$ cat config.mk
export PLATFORM = asap7
export DESIGN_NAME = commit_monitor
export DESIGN_NICKNAME = d
export VERILOG_FILES = /design/src/rtl/commit_monitor_pkg.sv /design/src/rtl/commit_monitor_shadow_regfile.sv /design/src/rtl/commit_monitor.sv
export SDC_FILE = /design/constraint.sdc
export NUM_CORES = 2
export LEC_CHECK = 0
export BUFFER_PORTS_ARGS = -buffer_cell BUFx2_ASAP7_75t_R
export CAP_MARGIN = 20
export CORE_UTILIZATION = 50
export CORNER = BC
export CTS_BUF_LIST = BUFx8_ASAP7_75t_R
export DETAILED_ROUTE_END_ITERATION = 8
export GPL_ROUTABILITY_DRIVEN = 0
export PLACE_DENSITY = 0.68
export SLEW_MARGIN = 15
export SYNTH_ARGS = -nofsm -noshare
export SYNTH_HDL_FRONTEND = slang
export SYNTH_SLANG_ARGS = --single-unit
$ cat constraint.sdc
# times in ps, capacitances in fF
create_clock -name clk -period 4820 [get_ports clk]
set_input_delay 723 -clock clk [delete_from_list [all_inputs] [get_ports clk]]
set_output_delay 723 -clock clk [all_outputs]
set_load 5 [all_outputs]
$ cat src/rtl/commit_monitor_pkg.sv
// Shared types and helpers for the writeback commit monitor.
package commit_mon_pkg;

  typedef enum logic [1:0] {
    ST_RUN     = 2'd0,
    ST_DRAIN   = 2'd1,
    ST_DONE    = 2'd2,
    ST_TIMEOUT = 2'd3
  } commit_state_e;

  // EBREAK: the program marks its own end with this instruction.
  localparam logic [31:0] HALT_INST_DEFAULT = 32'h0010_0073;

  localparam int MAX_XLEN = 64;

  // Rotate left by one within the low 'width' bits; bits above width are cleared.
  function automatic logic [MAX_XLEN-1:0] rotl1(input logic [MAX_XLEN-1:0] v,
                                                input int unsigned width);
    logic [MAX_XLEN-1:0] mask;
    mask = (width >= MAX_XLEN) ? '1 : ((MAX_XLEN'(1) << width) - MAX_XLEN'(1));
    return ((v << 1) | MAX_XLEN'(v[6'(width - 1)])) & mask;
  endfunction

endpackage

$ cat src/rtl/commit_monitor_shadow_regfile.sv
// Shadow architectural register file: multi-port write, highest port wins, x0 hardwired.
module shadow_regfile #(
  parameter int NUM_WB_PORTS = 1,
  parameter int XLEN         = 32
) (
  input  logic                         clk,
  input  logic                         reset,
  input  logic [NUM_WB_PORTS-1:0]      we,
  input  logic [NUM_WB_PORTS*5-1:0]    rd,
  input  logic [NUM_WB_PORTS*XLEN-1:0] data,
  input  logic [4:0]                   addr,
  output logic [XLEN-1:0]              rdata
);

  logic [XLEN-1:0] regs [0:31];

  // Later loop iterations override earlier ones, so the highest-index port wins.
  always_ff @(posedge clk or posedge reset) begin
    if (reset) begin
      for (int i = 0; i < 32; i++) regs[i] <= '0;
    end else begin
      for (int p = 0; p < NUM_WB_PORTS; p++) begin
        if (we[p] && (rd[p*5 +: 5] != 5'd0))
          regs[rd[p*5 +: 5]] <= data[p*XLEN +: XLEN];
      end
    end
  end

  assign rdata = (addr == 5'd0) ? '0 : regs[addr];

endmodule

$ cat src/rtl/commit_monitor.sv
// Writeback commit monitor: shadow regfile, retirement count, halt drain and timeout.
// Optional commit signature output is built when COMMIT_MON_SIG_EN is defined.
import commit_mon_pkg::*;

module commit_monitor #(
  parameter int          NUM_WB_PORTS   = 1,
  parameter int          XLEN           = 32,
  parameter logic [31:0] HALT_INST      = HALT_INST_DEFAULT,
  parameter int          DRAIN_CYCLES   = 1,
  parameter int          TIMEOUT_CYCLES = 4096
) (
  input  logic                         clk,
  input  logic                         reset,
  input  logic [NUM_WB_PORTS-1:0]      wb_we,
  input  logic [NUM_WB_PORTS*5-1:0]    wb_rd,
  input  logic [NUM_WB_PORTS*XLEN-1:0] wb_result,
  input  logic [31:0]                  ex_inst,
  input  logic [4:0]                   chk_addr,
  output logic [XLEN-1:0]              chk_data,
  output logic [31:0]                  retire_cnt,
  output logic                         done,
  output logic                         timeout,
  output logic                         collision,
`ifdef COMMIT_MON_SIG_EN
  output logic [XLEN-1:0]              signature,
`endif
  output commit_state_e                state
);

  localparam int CW = $clog2(TIMEOUT_CYCLES + 1);
  localparam int DW = (DRAIN_CYCLES > 0) ? $clog2(DRAIN_CYCLES + 1) : 1;

  logic [CW-1:0]           cycle_cnt;
  logic [DW-1:0]           drain_cnt;
  logic                    active;
  logic [NUM_WB_PORTS-1:0] acc;
  logic [31:0]             n_acc;
  logic                    coll;
  logic                    halt;
  logic                    timeout_hit;
  logic                    drain_last;

  assign active      = (state == ST_RUN) || (state == ST_DRAIN);
  assign halt        = (ex_inst == HALT_INST);
  assign timeout_hit = (32'(cycle_cnt) == 32'(TIMEOUT_CYCLES - 1));
  assign drain_last  = ((32'(drain_cnt) + 32'd1) >= 32'(DRAIN_CYCLES));

  // Accepted ports gate every side effect: regfile, counters, collision, signature.
  always_comb begin
    acc   = '0;
    n_acc = '0;
    coll  = 1'b0;
    for (int p = 0; p < NUM_WB_PORTS; p++)
      acc[p] = active && wb_we[p] && (wb_rd[p*5 +: 5] != 5'd0);
    for (int p = 0; p < NUM_WB_PORTS; p++)
      if (acc[p]) n_acc = n_acc + 32'd1;
    for (int p = 0; p < NUM_WB_PORTS; p++)
      for (int q = p + 1; q < NUM_WB_PORTS; q++)
        if (acc[p] && acc[q] && (wb_rd[p*5 +: 5] == wb_rd[q*5 +: 5]))
          coll = 1'b1;
  end

  shadow_regfile #(
    .NUM_WB_PORTS(NUM_WB_PORTS),
    .XLEN        (XLEN)
  ) u_regfile (
    .clk  (clk),
    .reset(reset),
    .we   (acc),
    .rd   (wb_rd),
    .data (wb_result),
    .addr (chk_addr),
    .rdata(chk_data)
  );

  // Timeout is checked before halt/drain completion so it wins a same-cycle tie.
  always_ff @(posedge clk or posedge reset) begin
    if (reset) begin
      state      <= ST_RUN;
      cycle_cnt  <= '0;
      drain_cnt  <= '0;
      retire_cnt <= '0;
      done       <= 1'b0;
      timeout    <= 1'b0;
      collision  <= 1'b0;
    end else begin
      case (state)
        ST_RUN: begin
          if (timeout_hit) begin
            state   <= ST_TIMEOUT;
            timeout <= 1'b1;
          end else if (halt) begin
            if (DRAIN_CYCLES == 0) begin
              state <= ST_DONE;
              done  <= 1'b1;
            end else begin
              state     <= ST_DRAIN;
              drain_cnt <= '0;
            end
          end
        end
        ST_DRAIN: begin
          if (timeout_hit) begin
            state   <= ST_TIMEOUT;
            timeout <= 1'b1;
          end else if (drain_last) begin
            state <= ST_DONE;
            done  <= 1'b1;
          end else begin
            drain_cnt <= drain_cnt + DW'(1);
          end
        end
        default: ;
      endcase

      if (active) begin
        if (cycle_cnt != CW'(TIMEOUT_CYCLES))
          cycle_cnt <= cycle_cnt + CW'(1);
        retire_cnt <= retire_cnt + n_acc;
        if (coll) collision <= 1'b1;
      end
    end
  end

`ifdef COMMIT_MON_SIG_EN
  logic [XLEN-1:0] sig_next;

  always_comb begin
    sig_next = signature;
    for (int p = 0; p < NUM_WB_PORTS; p++) begin
      if (acc[p])
        sig_next = XLEN'(rotl1(MAX_XLEN'(sig_next), XLEN))
                 ^ wb_result[p*XLEN +: XLEN]
                 ^ XLEN'(wb_rd[p*5 +: 5]);
    end
  end

  // acc is empty outside RUN/DRAIN, so the signature freezes in the terminal states.
  always_ff @(posedge clk or posedge reset) begin
    if (reset) signature <= '0;
    else       signature <= sig_next;
  end
`endif

endmodule

# Word level (Yosys, flattened, before mapping)
# Index checks and enable logic that the tools add are counted.
word_totals:
  ff_bits: 1074
  wordCells: 92
  ram_bits: 0
  latchBits: 0
  in_bits: 77
  mem_bits_ro: 0
  memories: 0
classes:
  n_mul: 0
  add_sub_neg: 4
  muxes: 18
  order_cmp: 4
  shift: 0
  bitwise_logic: 3
  n_reduce_logical: 15
  div: 0
  n_eq_ne: 10
op_table:
  columns: ["cell", "count"]
  rows:
  - ["$bwmux W1024", 1]
  - ["$bmux W32 S5", 1]
  - ["$demux W32 S5", 1]
  - ["$mux W32", 4]
  - ["$add A32 B32 Y32", 1]
  - ["$eq A32 B21 Y1 const B", 1]
  - ["$add A13 B1 Y13 const B", 1]
  - ["$eq A13 B12 Y1 const B", 1]
  - ["$ne A13 B13 Y1 const B", 1]
  - ["$ge A6 B6 Y1 const B", 2]
  - ["$not A5 Y6", 2]
  - ["$mux W2", 4]
  - ["$ne A2 B2 Y1 const B", 4]
  - ["$lt A6 B1 Y1 const B", 1]
  - ["$ne A3 B3 Y1 const B", 2]
  - ["$reduce_and A3 Y1", 2]
  - ["$logic_not A5 Y1", 1]
  - ["$mux W1", 5]
  - ["$reduce_and A5 Y1", 1]
  - ["$reduce_bool A5 Y1", 1]
  - ["$logic_and A1 B1 Y1", 4]
  - ["$pmux W2 S2", 1]
  - ["$reduce_and A2 Y1", 2]
  - ["$add A1 B1 Y2 const B", 1]
  - ["9 further kinds", 9]

# Longest topological paths before layout
logic_depth:
  depth_word: 6
  mapped_depth: 8
  depth_no_buf: 5

# Cells and area by module
# A second synthesis with hierarchy kept.
unflattened:
  hier_cells: 5489
  area_unflattened_um2: 805.589
by_module_without_submodules:
  columns: ["mod", "n_inst", "seq_area_each_um2", "cells_each", "area_per_inst_um2"]
  rows:
  - ["shadow_regfile", 1, 376.047, 5248, 767.666]
  - ["commit_monitor", 1, 18.575, 241, 37.923]

# Least setup slack after synthesis
# Ideal clock, no wire load.
synth_timing:
  path_kind: "input port to output port"
  from: "input chk_addr[1]"
  to: "output chk_data[19]"
  setup_slack_ps: 3209.7
  t_required_ps: 4097.0
  arrival_ps: 887.3
  cell_stages: 8
  path_cell_list: "BUFx2 INVx1 AND2x2 BUFx2 BUFx2 OA211x2 OR4x1 AO31x2"
synth_between:
  elab_chain_cells: 5
synth_lines:
  columns: ["element", "line", "source"]
  rows:
  - ["start: declaration", "commit_monitor.sv:18", "input logic [4:0] chk_addr,"]
  - ["$not A5 Y6 (implied by the code)", "commit_monitor_shadow_regfile.sv:29", "assign rdata = (addr == 5'd0) ? '0 : regs[addr];"]
  - ["$bmux W32 S5", "commit_monitor_shadow_regfile.sv:29", null]
  - ["$mux W32 (implied by the code) (2 in series)", "commit_monitor_shadow_regfile.sv:29", null]
  - ["$mux W32 (*)", "commit_monitor_shadow_regfile.sv:29", null]
  - ["end: declaration", "commit_monitor.sv:19", "output logic [XLEN-1:0] chk_data,"]
# Every way passes the cells marked *; elsewhere a longest branch is shown, timed or not. The select of a mux whose other input is x is not followed.

# Worst setup path after layout
layout_timing:
  from: "input chk_addr[0]"
  to: "output chk_data[5]"
# The elaborated chain is that of the path after synthesis.

==> qor.csv <==
metric,value,unit
status,"complete, but fails checks",
failing checks,max-slew violations,
"FFs w/ async S/R, synth",1.00,
clock slew at reported path FFs,12,ps
clock period minus worst slack,1990,ps
core area,1610,um2
grt ovf,0,
reg2reg start,state[1],
Slew HR,-0.0799,
H-tree depth,3,
Syn. warnings,1,
cells after synthesis,5340,
Power per Cell Area,678,nW/um2
"area leader, netlist",DFFASRHQNx1,
area of the multi-input gates,363,um2
Starting Density,0.504,
DRT Wirelength,20300,um
worst slew pin tran,346,ps
setup TNS,0,ps
I/O pin total,146,
antenna-violating nets left,0,
Worst EP required,4097,ps
critical path data arrival time,1267,ps
wire per inst,3.06,um
Synth top area share,0.488,
path type of the worst setup path,in2out,
row count,148,
"Clk Latency, worst-skew pair",79,ps
Worst Hold Depth,1,
Port Buffers,144,
die area,1780,um2
Hold Path Class,reg2reg,
clk buf depth,3,
Die X-Extent,42.2,um
Post-synth top flop,DFFASRHQNx1,
Overall Power,0.592,mW
hold buffers post-CTS,0,
Hold Startpoint,timeout,
FMAX,0.503,GHz
"reg-to-reg slack, setup",4340,ps
synth top area cells,"DFFASRHQNx1 (49%), OA21x2 (13%), NAND2x1 (12%)",
vias in the first global route,48500,
Area Growth Syn to Fin,7.79,%
vias,56200,
"Slew Viols, Final",23,
Reg2Reg Depth,6,
sequential cell area,395,um2
Yosys cell types,42,
fillers,8078,
Setup Buffers After CTS,0,
final core utilization,0.544,
reg2reg end,u_regfile.regs[290],
mapped cell area,809,um2
"Seq/Total Area, Yosys",0.488,
HPWL after DPL,11300,um
total track usage,0.133,
worst hold endpoint,timeout,
period utilization,0.413,
crit end category,primary output,
root buf cell,BUFx8,
nets@finish,6262,
ant diodes,0,
Num Clock Sinks,1041,
global-route wire length before repair,29900,um
CP Max Fanout,124,
Leakage,505,nW
Residual DRC,0,
final setup fails,0,
Mapped Avg Cell Area,0.152,um2
vias per std cell,8.46,
CTS tree,done,
PostCTS Resize Cnt,0,
final setup skew,5.54,ps
die height,42.2,um
First DRT Iteration DRCs,1563,
max cap viols,0,
critical path startpoint category,input port,
CTS Buf Count,117,
final hold violation count,0,
Max VDD drop,0.000343,V
ratio of cells with drive above 1 in the final layout,0.335,
synthesized flop and latch total,1041,
drt pass-1 iters,4,
unrepaired setup endpoints after global routing,false,
largest net degree at the start of global routing,125,
## stage by stage
step	setup slack, ps	instances	hold slack [ps]	area (um2)
floorplan	2081	6380	35.9	855
global placement	2897	6433	37.2	843
detailed placement	2884	6437	37.7	844
CTS	2883	6638	38.0	873
global route	2837	6638	39.4	873
finish	2830	6638	38.0	873
## cells by family (layout without fill, tap and decap cells)
logic type / Yosys count / in the layout / synth area share
xor+xnor: 33 / 33 / 0.00656
simple gates: 1554 / 1554 / 0.172
buf+inv: 807 / 694 / 0.0652
flops: 1041 / 1041 / 0.488
compound gates: 1903 / 1903 / 0.269
other cells: 2 / 1042 / 0.000108
## cell type report
type,instances,area share
Timing Repair Buffer,215,0.0208
Clock inverter,52,0.00289
Multi-Input combinational cell,3490,0.415
Sequential cell,1041,0.452
Tie cell,1042,0.0522
Tap cell,371,0.0124
Inverter,278,0.0141
Clock buffer,149,0.0299
## critical path, stage by stage
cell	delay, ps
BUFx8	23
BUFx3	47
BUFx6f	52
BUFx6f	67
BUFx3	50
AND2x2	42
AO21x1	17
OA221x2	28
AOI221x1	19
AO31x2	28
BUFx2	19
## where the power goes
group	leakage [nW]	internal, mW	total [mW]	switching, mW
combinational	351	0.0203	0.0660	0.0454
clock	23.8	0.141	0.259	0.118
sequential	130	0.265	0.267	0.00136
total	505	0.427	0.592	0.164
## cells in the mapped netlist, drive strengths merged, types with 55 or more instances
master / instances
AO21: 321
OAI21: 73
DFFASRHQN: 1041
AND2: 176
OR3: 55
NAND2: 1081
OA211: 289
OR2: 106
INV: 278
BUF: 529
OA21: 995
OR4: 85
AOI211: 96
## per-layer routing
metal	part of all wire	GRT usage	vias to the layer above	wire length, um
M6	0.00034	0	0	7
M7	0	0	-	0
M1	-	-	18700	-
M2	0.35	0.328	32800	7180
M3	0.49	0.268	4300	9850
M4	0.14	0.0394	361	2830
M5	0.021	0.0201	6	431
## how the worst max path moves through the flow
stage           startpoint           end  cells past startpoint
2_1_floorplan        reset  cycle_cnt[0]                      1
6_report       chk_addr[0]   chk_data[5]                     11
5_1_grt        chk_addr[0]   chk_data[5]                     11
4_1_cts        chk_addr[0]   chk_data[2]                     11
3_3_place_gp   chk_addr[0]   chk_data[6]                     11
3_5_place_dp   chk_addr[0]   chk_data[5]                     11
## flip-flops by register name, summed over array words and instances, names as in the netlist
register        count
u_regfile.regs    992
retire_cnt         32
cycle_cnt          13
state               2
done                1
timeout             1
## placed cells by master (no fill, tap or decap), drive strengths merged, types with 85 or more instances in the layout
cell type | synthesis | final
INV | 278 | 330
DFFASRHQN | 1041 | 1041
NAND2 | 1081 | 1081
OR2 | 106 | 106
AO21 | 321 | 321
AND2 | 176 | 176
AOI211 | 96 | 96
OR4 | 85 | 85
OA211 | 289 | 289
BUF | 529 | 364
TIEHI | 1 | 1041
OA21 | 995 | 995
Note: power is estimated with default switching activity, not from simulation.
